`config.mk`:
```
export PLATFORM = asap7
export DESIGN_NAME = snn_neuron_scheduler_flat
export DESIGN_NICKNAME = d
export VERILOG_FILES = /design/src/rtl/snn_neuron_scheduler_if.sv /design/src/rtl/snn_neuron_scheduler.sv /design/src/flat_wrapper.sv
export SDC_FILE = /design/constraint.sdc
export NUM_CORES = 1
export LEC_CHECK = 0
export ABC_CLOCK_PERIOD_IN_PS = 1315
export BUFFER_PORTS_ARGS = -buffer_cell BUFx2_ASAP7_75t_R
export CAP_MARGIN = 0
export CORE_ASPECT_RATIO = 0.8
export CORE_MARGIN = 2
export CORE_UTILIZATION = 25
export CORNER = WC
export DETAILED_ROUTE_END_ITERATION = 16
export GPL_ROUTABILITY_DRIVEN = 0
export PLACE_DENSITY = 0.54
export RECOVER_POWER = 50
export SETUP_SLACK_MARGIN = 30.0
export SLEW_MARGIN = 20
export SYNTH_ARGS = -nofsm -noshare
export SYNTH_HDL_FRONTEND = slang
export SYNTH_SLANG_ARGS = --single-unit
```
`constraint.sdc`:
```
# times in ps, capacitances in fF
create_clock -name clk -period 1315 [get_ports clk]
set_input_delay 394.5 -clock clk [delete_from_list [all_inputs] [get_ports clk]]
set_output_delay 394.5 -clock clk [all_outputs]
set_load 3 [all_outputs]
```
`src/rtl/snn_neuron_scheduler_if.sv`:
```
// Event-in / spike-out handshake bundle for the scheduled LIF neuron array.
// The master side produces input events and consumes spike events.
interface snn_neuron_scheduler_if #(
  parameter int AW = 2,
  parameter int MW = 8
);
  logic          ev_valid;
  logic          ev_ready;
  logic [AW-1:0] ev_addr;
  logic [MW-1:0] ev_weight;
  logic          spike_valid;
  logic [AW-1:0] spike_addr;

  modport master (
    output ev_valid, ev_addr, ev_weight,
    input  ev_ready, spike_valid, spike_addr
  );

  modport slave (
    input  ev_valid, ev_addr, ev_weight,
    output ev_ready, spike_valid, spike_addr
  );
endinterface

```
`src/rtl/snn_neuron_scheduler.sv`:
```
// Time-multiplexed leaky integrate-and-fire datapath over N_NEURONS virtual neurons.
// Events integrate in IDLE; each tick runs one leak sweep across the membrane file.
//
//   state | meaning
//   IDLE  | accepting weighted events, waiting for a tick
//   LEAK  | sweeping idx 0..N_NEURONS-1, one leak update per cycle
module snn_neuron_scheduler #(
  parameter int N_NEURONS = 4,
  parameter int AW        = $clog2(N_NEURONS),
  parameter int MW        = 8
) (
  input  logic                   clk,
  input  logic                   rst_n,
  input  logic                   tick,
  input  logic [MW-1:0]          threshold,
  input  logic [2:0]             leak_shift,
  snn_neuron_scheduler_if.slave  ev,
  output logic                   busy,
  output logic [7:0]             timestep,
  output logic                   tick_overrun
);

  typedef enum logic {IDLE, LEAK} state_t;

  state_t        state;
  state_t        state_nxt;
  logic [AW-1:0] idx;
  logic          tick_pending;
  logic [MW-1:0] mem [N_NEURONS];

  logic          accept;
  logic          fire;
  logic          last_idx;
  logic          sweep_start;
  logic [MW-1:0] mem_ev;
  logic [MW:0]   sum_raw;
  logic [MW-1:0] sum_sat;
  logic [MW-1:0] mem_lk;
  logic [MW-1:0] leak_val;

  always_ff @(posedge clk or negedge rst_n) begin
    if (!rst_n) state <= IDLE;
    else        state <= state_nxt;
  end

  always_comb begin
    state_nxt = state;
    case (state)
      IDLE:    if (tick || tick_pending) state_nxt = LEAK;
      LEAK:    if (last_idx)             state_nxt = IDLE;
      default: state_nxt = IDLE;
    endcase
  end

  always_comb begin
    ev.ev_ready = (state == IDLE) && !tick && !tick_pending;
    busy        = (state == LEAK);
  end

  // Membrane file is read combinationally, so back-to-back events to one
  // neuron naturally see the value written on the previous edge.
  always_comb begin
    accept      = ev.ev_valid && ev.ev_ready;
    last_idx    = (idx == AW'(N_NEURONS - 1));
    sweep_start = (state == IDLE) && (state_nxt == LEAK);
    mem_ev      = mem[ev.ev_addr];
    sum_raw     = {1'b0, mem_ev} + {1'b0, ev.ev_weight};
    sum_sat     = sum_raw[MW] ? '1 : sum_raw[MW-1:0];
    fire        = accept && (sum_sat >= threshold);
    mem_lk      = mem[idx];
    leak_val    = (leak_shift == 3'd0) ? mem_lk : (mem_lk - (mem_lk >> leak_shift));
  end

  always_ff @(posedge clk or negedge rst_n) begin
    if (!rst_n) begin
      idx          <= '0;
      tick_pending <= 1'b0;
      tick_overrun <= 1'b0;
      timestep     <= 8'd0;
    end else if (sweep_start) begin
      idx          <= '0;
      // a fresh tick arriving while a pending one is consumed stays queued
      tick_pending <= tick && tick_pending;
    end else if (state == LEAK) begin
      idx <= idx + 1'b1;
      if (tick) begin
        if (tick_pending) tick_overrun <= 1'b1;
        else              tick_pending <= 1'b1;
      end
      if (last_idx) timestep <= timestep + 8'd1;
    end
  end

  always_ff @(posedge clk or negedge rst_n) begin
    if (!rst_n) begin
      ev.spike_valid <= 1'b0;
      ev.spike_addr  <= '0;
    end else begin
      ev.spike_valid <= fire;
      if (fire) ev.spike_addr <= ev.ev_addr;
    end
  end

  always_ff @(posedge clk or negedge rst_n) begin
    if (!rst_n) begin
      for (int k = 0; k < N_NEURONS; k++) mem[k] <= '0;
    end else if (accept) begin
      mem[ev.ev_addr] <= fire ? '0 : sum_sat;
    end else if (state == LEAK) begin
      mem[idx] <= leak_val;
    end
  end

endmodule

```
`src/flat_wrapper.sv`:
```
// flat-port wrapper written by rule: the top's interface ports become plain ports
module snn_neuron_scheduler_flat 
#(
  parameter int N_NEURONS = 4,
  parameter int AW        = $clog2(N_NEURONS),
  parameter int MW        = 8
)
  (clk, rst_n, tick, threshold, leak_shift, busy, timestep, tick_overrun, ev_ev_valid, ev_ev_addr, ev_ev_weight, ev_ev_ready, ev_spike_valid, ev_spike_addr);
  snn_neuron_scheduler_if #(.AW(AW), .MW(MW)) ev_i ();
  input  logic clk;
  input  logic rst_n;
  input  logic tick;
  input  logic [MW-1:0] threshold;
  input  logic [2:0] leak_shift;
  output logic busy;
  output logic [7:0] timestep;
  output logic tick_overrun;
  input wire logic [$bits(ev_i.ev_valid)-1:0] ev_ev_valid;
  input wire logic [$bits(ev_i.ev_addr)-1:0] ev_ev_addr;
  input wire logic [$bits(ev_i.ev_weight)-1:0] ev_ev_weight;
  output wire logic [$bits(ev_i.ev_ready)-1:0] ev_ev_ready;
  output wire logic [$bits(ev_i.spike_valid)-1:0] ev_spike_valid;
  output wire logic [$bits(ev_i.spike_addr)-1:0] ev_spike_addr;
  assign ev_i.ev_valid = ev_ev_valid;
  assign ev_i.ev_addr = ev_ev_addr;
  assign ev_i.ev_weight = ev_ev_weight;
  assign ev_ev_ready = ev_i.ev_ready;
  assign ev_spike_valid = ev_i.spike_valid;
  assign ev_spike_addr = ev_i.spike_addr;
  snn_neuron_scheduler #(.N_NEURONS(N_NEURONS), .AW(AW), .MW(MW)) u_core (.clk(clk), .rst_n(rst_n), .tick(tick), .threshold(threshold), .leak_shift(leak_shift), .ev(ev_i), .busy(busy), .timestep(timestep), .tick_overrun(tick_overrun));
endmodule
```
After elaboration in Yosys (flattened, before gate mapping):

Cells that the tools add are included.

* reduce and logical (&&, ||, !) cells: 18
* add/sub/neg operators: 4
* order comparisons: 5
* bitwise operators: 4
* eq/ne operators: 1
* shift-type cells: 1
* muxes and demuxes: 25

Operators with widths (count)
* 8-bit two-way mux: 9
* 32-bit bitwise mux: 2
* 32-bit two-way mux: 2
* 8-bit binary-select mux with 2-bit select: 2
* 8-bit demux with 2-bit select: 2
* 8-bit by 8-bit adder with 9-bit output: 1
* 8-bit by 1-bit adder with 8-bit output, second input constant: 1
* 8-bit >= comparator: 1
* 1-bit logical AND: 8
* 8-bit by 3-bit right shift with 8-bit output: 1
* 8-bit subtractor: 1
* 3-bit >= comparator, second input constant: 2
* 3-bit by 1-bit less-than comparator with 1-bit output, second input constant: 2
* 2-bit NOT with 3-bit output: 2
* 2-bit nonzero test: 3
* 1-bit two-way mux: 5
* 2-bit two-way mux: 2
* 4-bit AND reduction: 1
* 3-bit logical NOT: 1
* 3-bit AND reduction: 1
* 2-bit by 1-bit adder with 2-bit output, second input constant: 1
* 2-bit == test, second input constant: 1
* 1-bit logical NOT: 2
* 1-bit NOT: 2
* other kinds (3): 3

* logic and storage cells: 69
* input port bits: 25
* bits in registers: 48

Depth between registers and ports, before layout:

Gate-level depths: netlist (run 1).

* depth after elaboration: 11
* gate-level depth with buffers: 21

Worst setup path after synthesis (run 1):

OpenSTA, ideal clock, no wires.

* path kind: input-to-reg
* from: in ev_ev_addr[0]
* to: reg u_core.mem[25] (netlist bit)
* buffers on the path: 5
* library setup time: 10.6 ps
* data arrival time: 1226.4 ps
* slack: 78.0 ps
* stages: 20
* cells stage by stage: BUFx12f -> BUFx3 -> BUFx2 -> OA211x2 -> AO21x1 -> NAND2x1 -> FAx1 -> FAx1 -> INVx1 -> OA31x2 -> OA31x2 -> XNOR2x2 -> AND3x1 -> OA22x2 -> OA31x2 -> OA31x2 -> BUFx6f -> OA21x2 -> OA211x2 -> BUFx6f

* longest elaborated chain between the ends: 11
* elaborated cells between the ends (all ways): 16

Ends and longest elaborated chain
* from (decl): line flat_wrapper.sv:19 `input wire logic [$bits(ev_i.ev_addr)-1:0] ev_ev_addr;`
* 2-bit NOT with 3-bit output *: line snn_neuron_scheduler.sv:66, snn_neuron_scheduler.sv:108
* 8-bit binary-select mux with 2-bit select: line snn_neuron_scheduler.sv:66 `mem_ev = mem[ev.ev_addr];`
* 8-bit two-way mux (implied by the code) (2 in a row): line snn_neuron_scheduler.sv:66
* 8-bit by 8-bit adder with 9-bit output: line snn_neuron_scheduler.sv:67 `sum_raw = {1'b0, mem_ev} + {1'b0, ev.ev_weight};`
* 8-bit two-way mux: line snn_neuron_scheduler.sv:68 `sum_sat = sum_raw[MW] ? '1 : sum_raw[MW-1:0];`
* 8-bit >= comparator: line snn_neuron_scheduler.sv:69 `fire = accept && (sum_sat >= threshold);`
* 1-bit logical AND: line snn_neuron_scheduler.sv:69
* 8-bit two-way mux: line snn_neuron_scheduler.sv:108 `mem[ev.ev_addr] <= fire ? '0 : sum_sat;`
* 32-bit bitwise mux *: line snn_neuron_scheduler.sv:108
* 32-bit two-way mux *: line snn_neuron_scheduler.sv:107 `end else if (accept) begin`
* to (signal, indexed assignment): line snn_neuron_scheduler.sv:108
* to (signal, indexed assignment): line snn_neuron_scheduler.sv:110 `mem[idx] <= leak_val;`
* to (decl): line snn_neuron_scheduler.sv:29 `logic [MW-1:0] mem [N_NEURONS];`

Mark *: on every way between the ends. The rest lies on a longest branch, timed or not. The select of a mux whose other input is x is not followed.
A chain may end at the register's enable or synchronous reset.

Worst setup path in the final report (run 1):

* from: in ev_ev_addr[0]
* to: reg u_core.ev.spike_addr[1] (netlist name)

* longest elaborated chain between the ends: 8

Ends and longest elaborated chain
* 2-bit NOT with 3-bit output (implied by the code): line snn_neuron_scheduler.sv:66
* 8-bit binary-select mux with 2-bit select: line snn_neuron_scheduler.sv:66
* 8-bit two-way mux (implied by the code) (2 in a row): line snn_neuron_scheduler.sv:66
* 8-bit by 8-bit adder with 9-bit output: line snn_neuron_scheduler.sv:67
* 8-bit two-way mux: line snn_neuron_scheduler.sv:68
* 8-bit >= comparator: line snn_neuron_scheduler.sv:69
* 1-bit logical AND: line snn_neuron_scheduler.sv:69
* via u_core.fire: line snn_neuron_scheduler.sv:32 `logic fire;`

The timed path passes the listed nets, and every way through them passes these cells. The select of a mux whose other input is x is not followed.

==> results of run 1 <==
## area by class of cell
cell class,count,area [um2],share of cell area [%]
tie cells,48,2.100,2.936
multi-input cells,380,40.65,56.84
inverters,66,2.901,4.057
clock buffers,7,0.8894,1.244
well taps,104,3.033,4.241
flip-flops and latches,48,18.20,25.44
repair buffers,47,3.630,5.076
clock inverters,1,0.1166,0.1631
## Yosys cell counts, types with 2 or more instances
master,instances
INVx1_ASAP7_75t_R,65
NAND2x1_ASAP7_75t_R,50
DFFASRHQNx1_ASAP7_75t_R,48
OA21x2_ASAP7_75t_R,39
OR3x1_ASAP7_75t_R,38
AO21x1_ASAP7_75t_R,35
OA211x2_ASAP7_75t_R,33
AND3x1_ASAP7_75t_R,27
BUFx2_ASAP7_75t_R,23
NOR2x1_ASAP7_75t_R,23
AND2x2_ASAP7_75t_R,22
XNOR2x2_ASAP7_75t_R,15
AO32x1_ASAP7_75t_R,14
OR2x2_ASAP7_75t_R,12
AO221x1_ASAP7_75t_R,9
OAI21x1_ASAP7_75t_R,8
AOI21x1_ASAP7_75t_R,7
BUFx6f_ASAP7_75t_R,6
OAI22x1_ASAP7_75t_R,6
FAx1_ASAP7_75t_R,5
MAJx2_ASAP7_75t_R,5
OA31x2_ASAP7_75t_R,4
AND4x1_ASAP7_75t_R,3
AO222x2_ASAP7_75t_R,3
AOI22x1_ASAP7_75t_R,3
NOR3x1_ASAP7_75t_R,3
OR4x1_ASAP7_75t_R,3
XOR2x2_ASAP7_75t_R,3
AO33x2_ASAP7_75t_R,2
BUFx12f_ASAP7_75t_R,2
OA22x2_ASAP7_75t_R,2
## critical path: cells and delay by family
family / cells / cell delay (ps)
and+or+nand+nor: 4 / 140
xor gates and xnor gates: 1 / 54
AOI/OAI and AO/OA: 8 / 353
adders and majority gates: 2 / 162
buffers and inverters: 3 / 102
## power groups by stage
stage / registers [mW] / logic, mW / clock network [mW]
global placement: 0.0716 / 0.248 / 0
global route: 0.0717 / 0.263 / 0.0237
detailed placement: 0.0715 / 0.248 / 0
CTS: 0.0705 / 0.248 / 0.0225
finish: 0.0705 / 0.251 / 0.0223
floorplan: 0.0695 / 0.228 / 0
## metal layers
metal  vias up  wire length, um  GRT usage (%)
M3         302              746          8.657
M6           0                0              0
M2        2989              724          12.91
M4          34              177          1.394
M7           -                0              0
M1        1932                -              -
M5           0               35         0.8450
## flip-flops by register name, indices dropped and copies added (netlist names)
| signal | cells |
|---|---|
| u_core.busy | 1 |
| u_core.ev.spike_addr | 2 |
| u_core.ev.spike_valid | 1 |
| u_core.idx | 2 |
| u_core.mem | 32 |
| u_core.tick_overrun | 1 |
| u_core.tick_pending | 1 |
| u_core.timestep | 8 |
## placed cells by master (no fill, tap or decap), types with 7 or more instances in the layout
| master | Yosys | routed |
|---|---|---|
| OA21x2_ASAP7_75t_R | 39 | 39 |
| OR3x1_ASAP7_75t_R | 38 | 38 |
| INVx1_ASAP7_75t_R | 65 | 65 |
| AND2x2_ASAP7_75t_R | 22 | 22 |
| AO21x1_ASAP7_75t_R | 35 | 35 |
| DFFASRHQNx1_ASAP7_75t_R | 48 | 48 |
| AND3x1_ASAP7_75t_R | 27 | 27 |
| AO221x1_ASAP7_75t_R | 9 | 9 |
| OAI21x1_ASAP7_75t_R | 8 | 8 |
| AO32x1_ASAP7_75t_R | 14 | 14 |
| AOI21x1_ASAP7_75t_R | 7 | 7 |
| OR2x2_ASAP7_75t_R | 12 | 12 |
| NOR2x1_ASAP7_75t_R | 23 | 23 |
| NAND2x1_ASAP7_75t_R | 50 | 50 |
| TIEHIx1_ASAP7_75t_R | 1 | 48 |
| OA211x2_ASAP7_75t_R | 33 | 33 |
| BUFx2_ASAP7_75t_R | 23 | 45 |
| XNOR2x2_ASAP7_75t_R | 15 | 15 |
## path summary, 6_finish.rpt
check | to | cells after the start
max in group asynchronous | u_core.mem[16] | 2
hold / removal | u_core.tick_overrun | 1
min in group asynchronous | u_core.mem[15] | 1
hold reg to reg | u_core.tick_overrun | 1
setup reg to reg | u_core.mem[6] | 20
setup / recovery | u_core.ev.spike_addr[1] | 18
## cells by family after synthesis
| kind of cell | Yosys count | synth area share (%) |
|---|---|---|
| simple gates | 183 | 25.23 |
| compound gates | 169 | 30.33 |
| buf+inv | 98 | 9.338 |
| flops | 48 | 28.01 |
| xor+xnor | 18 | 4.444 |
| fa+ha+maj | 10 | 2.581 |
| other cells | 1 | 0.06734 |
==> insert_results.sql, run 1 <==
INSERT INTO impl_metrics (metric_group, metric, value, unit) VALUES
('finish', 'antenna_cells_inserted', '0', ''),
('worst_setup_path', 'critPathRequiredTime', '1374', 'ps'),
('logic_synthesis', 'post_synth_inst_count', '527', ''),
('sta', 'final.hold.worst_slack', '80.66', 'ps'),
('placement', 'post-place-ws', '66.78', 'ps'),
('clocking', 'cts_tree', 'built', ''),
('floorplan', 'initial_core_util', '25.81', '%'),
('logic_synthesis', 'synthesized_flop_and_latch_total', '48', ''),
('floorplan', 'die-height', '18.42', 'um'),
('sta', 'report.final.slew_viol_count', '0', ''),
('sta', 'finalHoldViolCount', '0', ''),
('finish', 'finish.cell_count_without_fillers', '701', ''),
('power_and_ir_drop', 'switching_power', '0.1541', 'mW'),
('worst_setup_path', 'critical_path_peak_fanout', '22', ''),
('sta', 'final_count_of_negative_setup_slack_endpoints', '0', ''),
('logic_synthesis', 'synth_area_leaders', 'DFFASRHQNx1_ASAP7_75t_R, NAND2x1_ASAP7_75t_R, OA21x2_ASAP7_75t_R', ''),
('power_and_ir_drop', 'power_leakage', '647.4', 'nW'),
('clocking', 'h-tree-depth', '2', ''),
('placement', 'port_buffers', '38', ''),
('finish', 'synthToLayoutAreaGrowth', '10.10', '%'),
('finish', 'num-nets-final', '626', ''),
('run_status', 'result_of_the_run', 'finished clean', ''),
('worst_setup_path', 'critical_path.startpoint', 'ev_ev_addr[0]', ''),
('logic_synthesis', 'synthFlopType', 'DFFASRHQNx1_ASAP7_75t_R', ''),
('sta', 'clock.fmax', '864.1', 'MHz'),
('power_and_ir_drop', 'power_frac_seq', '20.5', '%'),
('clocking', 'cts-root-buf', 'BUFx4_ASAP7_75t_R', ''),
('worst_setup_path', 'worst_path_largest_cell_delay', '89', 'ps'),
('power_and_ir_drop', 'totalPowerFinal', '0.3439', 'mW'),
('power_and_ir_drop', 'netSwitchingFraction', '44.80', '%'),
('finish', 'layout.core_utilization', '28.41', '%'),
('placement', 'place_inst', '691', ''),
('finish', 'drive_gt1_share', '33.67', '%'),
('worst_setup_path', 'timing.critical_path.mode_cell', 'OA31x2_ASAP7_75t_R', ''),
('logic_synthesis', 'synth_area_leader_cell', 'DFFASRHQNx1_ASAP7_75t_R', ''),
('floorplan', 'rows', '52', ''),
('finish', 'finalInstanceArea', '71.51', 'um2'),
('clocking', 'numCtsBuffers', '5', ''),
('floorplan', 'die-width', '22.02', 'um'),
('logic_synthesis', 'synthArstFlopShare', '100.0', '%'),
('power_and_ir_drop', 'comb_power_share', '73.0', '%'),
('min_path', 'hold_path.class', 'reg2reg', ''),
('worst_setup_path', 'worst-setup-path-type', 'in2reg', ''),
('worst_setup_path', 'arrival', '1217', 'ps'),
('sta', 'post_route_fraction_of_the_period_consumed_by_the_critical_path', '88.01', '%'),
('global_routing', 'grt_pass1_vias', '4409', ''),
('routing', 'drtIter0Drc', '104', ''),
('power_and_ir_drop', 'power.density', '4809', 'nW/um2'),
('floorplan', 'pin_count', '39', ''),
('power_and_ir_drop', 'pwr-share-clk', '6.5', '%'),
('worst_setup_path', 'timing.critical_path.cells', 'BUFx2 > NAND2x1 > OA211x2 > AO21x1 > NAND2x1 > FAx1 > FAx1 > INVx1 > OA31x2 > OA31x2 > XNOR2x2 > AND3x1 > OA22x2 > OA31x2 > OA31x2 > OR2x2 > INVx2 > OA21x2', ''),
('logic_synthesis', 'post-synth-top-area-fraction', '28.01', '%'),
('worst_setup_path', 'reg2reg_setup_slack', '284', 'ps'),
('sta', 'timing.max_slew.rel_slack', '27.32', '%'),
('global_routing', 'grt_start_max_net_pins', '40', ''),
('min_path', 'hold_start', 'u_core.tick_overrun', ''),
('sta', 'fin_skew', '7.221', 'ps'),
('clocking', 'cts_setup_buffers', '0', ''),
('floorplan', 'die_area', '405.6', 'um2'),
('worst_setup_path', 'crit_path_top_delay_cell', 'FAx1_ASAP7_75t_R', ''),
('routing', 'dr.pass1.iters', '4', ''),
('global_routing', 'overflow', '0', ''),
('sta', 'post-route-min-period', '1157', 'ps'),
('routing', 'wirelength', '1684', 'um'),
('power_and_ir_drop', 'p_int', '0.1892', 'mW'),
('finish', 'fillers', '1207', ''),
('routing', 'drt-vias-per-instance', '7.499', ''),
('clocking', 'cts_resized', '0', ''),
('placement', 'detailedPlacementHpwl', '1329', 'um'),
('sta', 'worst-slew-pin-transition', '232.6', 'ps'),
('clocking', 'numClockSinks', '48', '');
Note: power is estimated with default switching activity, not from simulation.
==> run 2: changes to the inputs <==
Settings changed: CORE_MARGIN 2 to default.
==> insert_results.sql, run 2 (synthesis results as in run 1) <==
INSERT INTO impl_metrics (metric_group, metric, value, unit) VALUES
('sta', 'worst-slew-pin-transition', '227.6', 'ps'),
('floorplan', 'pin_count', '39', ''),
('finish', 'num-nets-final', '625', ''),
('clocking', 'cts_resized', '0', ''),
('finish', 'area_occupied_by_multi_input_gates', '40.65', 'um2'),
('placement', 'detailedPlacementHpwl', '1274', 'um'),
('finish', 'max_ffs_per_register', '32', ''),
('clocking', 'cts_tree', 'built', ''),
('global_routing', 'grt_pass1_vias', '4525', ''),
('floorplan', 'die_area', '328.7', 'um2'),
('routing', 'drt-vias-per-instance', '7.366', ''),
('finish', 'layout_commonest_cell', 'INVx1_ASAP7_75t_R', ''),
('worst_setup_path', 'arrival', '1217', 'ps'),
('finish', 'fillers', '1260', ''),
('routing', 'antenna_violating_nets_post_route', '0', ''),
('finish', 'drive_gt1_share', '33.56', '%'),
('global_routing', 'grt_start_max_net_pins', '40', ''),
('sta', 'final.hold.worst_slack', '82.44', 'ps'),
('sta', 'rsz0062_at_grt', 'false', ''),
('routing', 'wl_per_cell', '2.321', 'um'),
('clocking', 'numCtsBuffers', '5', ''),
('finish', 'register_area', '18.20', 'um2'),
('worst_setup_path', 'timing.critical_path.cells', 'BUFx2 > BUFx2 > AND2x2 > AOI21x1 > AO21x1 > FAx1 > INVx1 > OA31x2 > OA31x2 > XNOR2x2 > AND3x1 > OA22x2 > OA31x2 > OA31x2 > OA21x2 > AO221x1', ''),
('sta', 'post_route_fraction_of_the_period_consumed_by_the_critical_path', '88.15', '%'),
('power_and_ir_drop', 'power_leakage', '642.6', 'nW'),
('floorplan', 'die-height', '16.42', 'um'),
('clocking', 'numClockSinks', '48', ''),
('finish', 'biggestRegsByFlops', 'u_core.mem x32, u_core.timestep x8', ''),
('routing', 'm4_routed_wl', '145', 'um'),
('floorplan', 'core_region_area', '257.3', 'um2'),
('sta', 'finalHoldViolCount', '0', ''),
('worst_setup_path', 'worst-setup-path-type', 'in2reg', ''),
('routing', 'wl_m2', '724', 'um'),
('finish', 'commonest_non_fill_non_tap_cells_in_the_layout', 'INVx1_ASAP7_75t_R, NAND2x1_ASAP7_75t_R, DFFASRHQNx1_ASAP7_75t_R, TIEHIx1_ASAP7_75t_R, BUFx2_ASAP7_75t_R', ''),
('worst_setup_path', 'cpLargestDelayFamily', 'compound AO/OA/AOI/OAI gates', ''),
('finish', 'top_register', 'u_core.mem', ''),
('finish', 'synthToLayoutAreaGrowth', '9.831', '%'),
('placement', 'detailed_place.area', '70.14', 'um2'),
('sta', 'report.final.slew_viol_count', '0', ''),
('worst_setup_path', 'timing.critical_path.mode_cell', 'OA31x2_ASAP7_75t_R', ''),
('global_routing', 'overflow', '0', ''),
('global_routing', 'groute.usage.overall', '6.013', '%'),
('sta', 'final_layout_setup_total_negative_slack', '0', 'ps'),
('sta', 'final_count_of_negative_setup_slack_endpoints', '0', ''),
('worst_setup_path', 'crit_path_end_kind', 'register', ''),
('routing', 'dr.pass1.iters', '4', ''),
('power_and_ir_drop', 'power.density', '4769', 'nW/um2'),
('routing', 'wire_length_on_m3', '723', 'um'),
('flow_run', 'cap_viol_max_count', '0', ''),
('sta', 'clock.fmax', '862.7', 'MHz'),
('clocking', 'worst_setup_hold_path_clk_slew', '47', 'ps'),
('power_and_ir_drop', 'ir_worst_vdd', '1.212', 'mV'),
('floorplan', 'initial_core_util', '25.24', '%'),
('sta', 'post-route-min-period', '1159', 'ps'),
('sta', 'timing.max_slew.rel_slack', '28.87', '%'),
('worst_setup_path', 'critical_path_peak_fanout', '23', ''),
('min_path', 'hold_path.class', 'reg2reg', ''),
('clocking', 'h-tree-depth', '2', ''),
('finish', 'antenna_cells_inserted', '0', ''),
('routing', 'drtIter0Drc', '105', ''),
('clocking', 'cts_setup_buffers', '0', ''),
('floorplan', 'rows', '53', ''),
('worst_setup_path', 'worst_path_largest_cell_delay', '104', 'ps'),
('global_routing', 'grt_first_pass_wirelength', '2484', 'um'),
('finish', 'layout.core_utilization', '27.72', '%'),
('clocking', 'clk-insertion-delay-late', '87', 'ps'),
('floorplan', 'die-width', '20.02', 'um'),
('routing', 'count_of_unresolved_drc_violations_after_routing', '0', ''),
('clocking', 'ctsLongestPathBuffers', '2', ''),
('placement', 'port_buffers', '38', ''),
('sta', 'fin_skew', '6.331', 'ps'),
('clocking', 'cts-root-buf', 'BUFx4_ASAP7_75t_R', ''),
('worst_setup_path', 'crit_path_start_kind', 'input pin', ''),
('worst_setup_path', 'critPathRequiredTime', '1373', 'ps'),
('run_status', 'result_of_the_run', 'finished clean', ''),
('routing', 'vias', '5171', ''),
('clocking', 'cts-hold-fix-buffers', '0', ''),
('routing', 'wirelength', '1629', 'um'),
('finish', 'finalInstanceArea', '71.34', 'um2'),
('worst_setup_path', 'crit_path_top_delay_cell', 'BUFx2_ASAP7_75t_R', ''),
('worst_setup_path', 'worstPathBufferInverterCount', '3', '');
run 2: changes by cell type in the layout (fill, tap and decap cells not counted):
| cell | delta |
|---|---|
| INVx6_ASAP7_75t_R | -1 |
| INVx5_ASAP7_75t_R | +2 |
| BUFx2_ASAP7_75t_R | -1 |
| BUFx8_ASAP7_75t_R | -1 |
| BUFx6f_ASAP7_75t_R | -1 |
| INVx3_ASAP7_75t_R | +1 |
run 2: final timing paths:
kind	startpoint	end	slack [ps]	depth (start not counted)
setup / recovery	ev_ev_addr[0]	u_core.mem[1]	156	16
hold / removal	u_core.tick_overrun	u_core.tick_overrun	82	1
setup reg to reg	u_core.idx[1]	u_core.mem[6]	293	20
hold reg to reg	u_core.tick_overrun	u_core.tick_overrun	82	1
max in group asynchronous	rst_n	u_core.mem[16]	820	2
min in group asynchronous	rst_n	u_core.mem[14]	316	1
run 2: per-layer routing:
metal,GRT usage [%],up-vias,share of wire [%]
M7,0,-,0
M6,0,0,0
M5,1.078,0,2.1
M4,1.212,28,8.9
M3,10.97,314,44
M2,16.07,2899,44
M1,-,1930,-
run 2: through the flow:
stage          power, mW  setup WS [ps]  std cells
2_1_floorplan     0.2979          78.00        574
3_3_place_gp      0.3185          68.43        692
3_5_place_dp      0.3181          63.52        692
4_1_cts           0.3371          159.6        700
5_1_grt           0.3548          126.1        702
6_report          0.3403          155.8        702
run 2: power breakdown:
| group | total, mW | switching, mW | leakage, nW | internal (mW) |
|---|---|---|---|---|
| clock | 0.0190 | 0.0125 | 12.8 | 0.00650 |
| sequential | 0.0704 | 0.0141 | 113 | 0.0561 |
| combinational | 0.251 | 0.127 | 516 | 0.123 |
run 2: final cells by class:
class                   instances  area share [%]
multi-input cells             380           56.98
flip-flops and latches         48           25.51
repair buffers                 46           5.068
well taps                     106           4.333
inverters                      66           4.067
tie cells                      48           2.943
clock buffers                   5          0.7153
clock inverters                 3          0.3883
==> run 3: changes to the inputs <==
Settings changed: ABC_CLOCK_PERIOD_IN_PS 1315 to default, CAP_MARGIN 0 to 25, CTS_BUF_LIST from default to BUFx16f_ASAP7_75t_R.
==> insert_results.sql, run 3 (synthesis results as in run 1) <==
INSERT INTO impl_metrics (metric_group, metric, value, unit) VALUES
('sta', 'clock.fmax', '839.7', 'MHz'),
('routing', 'dr.pass1.iters', '4', ''),
('placement', 'post-place-ws', '63.52', 'ps'),
('finish', 'max_ffs_per_register', '32', ''),
('global_routing', 'grt_start_max_net_pins', '40', ''),
('clocking', 'cts-hold-fix-buffers', '0', ''),
('routing', 'drt-vias-per-instance', '7.380', ''),
('finish', 'commonest_non_fill_non_tap_cells_in_the_layout', 'INVx1_ASAP7_75t_R, NAND2x1_ASAP7_75t_R, DFFASRHQNx1_ASAP7_75t_R, TIEHIx1_ASAP7_75t_R, BUFx2_ASAP7_75t_R', ''),
('global_routing', 'grt_first_pass_wirelength', '2487', 'um'),
('clocking', 'cts_resized', '0', ''),
('sta', 'final.hold.worst_slack', '83.01', 'ps'),
('power_and_ir_drop', 'switching_power', '0.1557', 'mW'),
('worst_setup_path', 'arrival', '1217', 'ps'),
('finish', 'biggestRegsByFlops', 'u_core.mem x32, u_core.timestep x8', ''),
('floorplan', 'die-height', '16.42', 'um'),
('global_routing', 'grt_pass1_vias', '4524', ''),
('min_path', 'hold_path.class', 'reg2reg', ''),
('routing', 'antenna_violating_nets_post_route', '0', ''),
('floorplan', 'initial_core_util', '25.24', '%'),
('routing', 'wirelength', '1627', 'um'),
('power_and_ir_drop', 'ir_worst_vdd', '1.228', 'mV'),
('floorplan', 'die_area', '328.7', 'um2'),
('worst_setup_path', 'crit_path_end_kind', 'register', ''),
('finish', 'num-nets-final', '625', ''),
('clocking', 'worst_setup_hold_path_clk_slew', '19', 'ps'),
('sta', 'rsz0062_at_grt', 'false', ''),
('routing', 'wl_per_cell', '2.318', 'um'),
('global_routing', 'overflow', '0', ''),
('floorplan', 'core_region_area', '257.3', 'um2'),
('flow_run', 'cap_viol_max_count', '0', ''),
('clocking', 'h-tree-depth', '2', ''),
('clocking', 'numClockSinks', '48', ''),
('sta', 'worst-slew-pin-transition', '228.1', 'ps'),
('power_and_ir_drop', 'power_leakage', '669.7', 'nW'),
('sta', 'post_route_fraction_of_the_period_consumed_by_the_critical_path', '90.56', '%'),
('worst_setup_path', 'worst-setup-path-type', 'in2reg', ''),
('clocking', 'ctsLongestPathBuffers', '2', ''),
('finish', 'synthToLayoutAreaGrowth', '11.51', '%'),
('floorplan', 'pin_count', '39', ''),
('clocking', 'clk-insertion-delay-late', '59', 'ps'),
('sta', 'final_count_of_negative_setup_slack_endpoints', '0', ''),
('finish', 'antenna_cells_inserted', '0', ''),
('run_status', 'result_of_the_run', 'finished clean', ''),
('power_and_ir_drop', 'power_frac_seq', '19.8', '%'),
('sta', 'final_critical_path_setup_slack', '124.1', 'ps'),
('sta', 'finalHoldViolCount', '0', ''),
('routing', 'vias', '5181', ''),
('clocking', 'cts-root-buf', 'BUFx16f_ASAP7_75t_R', ''),
('floorplan', 'die-width', '20.02', 'um'),
('routing', 'drtIter0Drc', '123', ''),
('placement', 'detailedPlacementHpwl', '1274', 'um'),
('clocking', 'cts_tree', 'built', ''),
('finish', 'layout_commonest_cell', 'INVx1_ASAP7_75t_R', ''),
('sta', 'timing.max_slew.rel_slack', '28.73', '%'),
('worst_setup_path', 'critical_path_peak_fanout', '22', ''),
('finish', 'drive_gt1_share', '33.56', '%'),
('placement', 'port_buffers', '38', ''),
('power_and_ir_drop', 'comb_power_share', '70.1', '%'),
('clocking', 'numCtsBuffers', '5', ''),
('worst_setup_path', 'critPathRequiredTime', '1341', 'ps'),
('power_and_ir_drop', 'p_int', '0.2013', 'mW'),
('global_routing', 'groute.usage.overall', '6.026', '%'),
('worst_setup_path', 'crit_path_start_kind', 'input pin', ''),
('finish', 'top_register', 'u_core.mem', ''),
('floorplan', 'rows', '53', ''),
('sta', 'report.final.slew_viol_count', '0', ''),
('sta', 'final_layout_setup_total_negative_slack', '0', 'ps'),
('power_and_ir_drop', 'netSwitchingFraction', '43.54', '%'),
('power_and_ir_drop', 'power.density', '4938', 'nW/um2'),
('power_and_ir_drop', 'pwr-share-clk', '10.1', '%'),
('sta', 'post-route-min-period', '1191', 'ps'),
('clocking', 'cts_setup_buffers', '0', ''),
('sta', 'fin_skew', '3.971', 'ps'),
('routing', 'count_of_unresolved_drc_violations_after_routing', '0', '');
[run 3: changes by cell type in the layout (fill, tap and decap cells not counted)]
cell / change
BUFx4_ASAP7_75t_R: -5
BUFx16f_ASAP7_75t_R: +5
[run 3: final cells by class]
type	instances	area (um2)
Fill cell	1257	184.9
Multi-Input combinational cell	380	40.65
Sequential cell	48	18.20
Timing Repair Buffer	46	3.616
Tap cell	106	3.091
Inverter	66	2.901
Tie cell	48	2.100
Clock buffer	5	1.604
Clock inverter	3	0.2770
[run 3: power by group through the flow]
stage	clock network (mW)	registers, mW	logic (mW)
2_1_floorplan	0	0.0695	0.228
3_3_place_gp	0	0.0715	0.247
3_5_place_dp	0	0.0713	0.247
4_1_cts	0.0364	0.0709	0.247
5_1_grt	0.0376	0.0720	0.263
6_report	0.0361	0.0709	0.251
[run 3: final timing paths]
| check | from | end | slack (ps) | cells past startpoint |
|---|---|---|---|---|
| min | u_core.tick_overrun | u_core.tick_overrun | 83 | 1 |
| min reg2reg | u_core.tick_overrun | u_core.tick_overrun | 83 | 1 |
| min in group asynchronous | rst_n | u_core.mem[15] | 356 | 1 |
| max | ev_ev_addr[0] | u_core.ev.spike_addr[1] | 124 | 18 |
| max reg2reg | u_core.idx[1] | u_core.mem[6] | 296 | 20 |
| max in group asynchronous | rst_n | u_core.mem[16] | 785 | 2 |
[run 3: critical path, cell delays in order]
cell                 delay (ps)
BUFx2_ASAP7_75t_R            51
NAND2x1_ASAP7_75t_R          25
OA211x2_ASAP7_75t_R          42
AO21x1_ASAP7_75t_R           32
NAND2x1_ASAP7_75t_R          21
FAx1_ASAP7_75t_R             86
FAx1_ASAP7_75t_R             70
INVx1_ASAP7_75t_R            37
OA31x2_ASAP7_75t_R           50
OA31x2_ASAP7_75t_R           42
XNOR2x2_ASAP7_75t_R          54
AND3x1_ASAP7_75t_R           32
OA22x2_ASAP7_75t_R           40
OA31x2_ASAP7_75t_R           41
OA31x2_ASAP7_75t_R           74
OR2x2_ASAP7_75t_R            61
INVx2_ASAP7_75t_R            21
OA21x2_ASAP7_75t_R           34
[run 3: metal layers]
| metal | wire (um) | vias up | GRT usage (%) |
|---|---|---|---|
| M5 | 35 | 0 | 1.116 |
| M4 | 160 | 29 | 1.212 |
| M1 | - | 1930 | - |
| M6 | 0 | 0 | 0 |
| M3 | 717 | 355 | 10.96 |
| M7 | 0 | - | 0 |
| M2 | 714 | 2867 | 16.11 |
[run 3: metrics by stage]
| step | std cells | utilization, % | area, um2 | total power [mW] |
|---|---|---|---|---|
| floorplan | 574 | - | 67.01 | 0.2979 |
| global placement | 692 | 27.26 | 70.14 | 0.3185 |
| detailed placement | 692 | 27.26 | 70.14 | 0.3181 |
| CTS | 700 | 27.99 | 72.03 | 0.3547 |
| global route | 702 | 28.15 | 72.43 | 0.3727 |
| finish | 702 | 28.15 | 72.43 | 0.3577 |
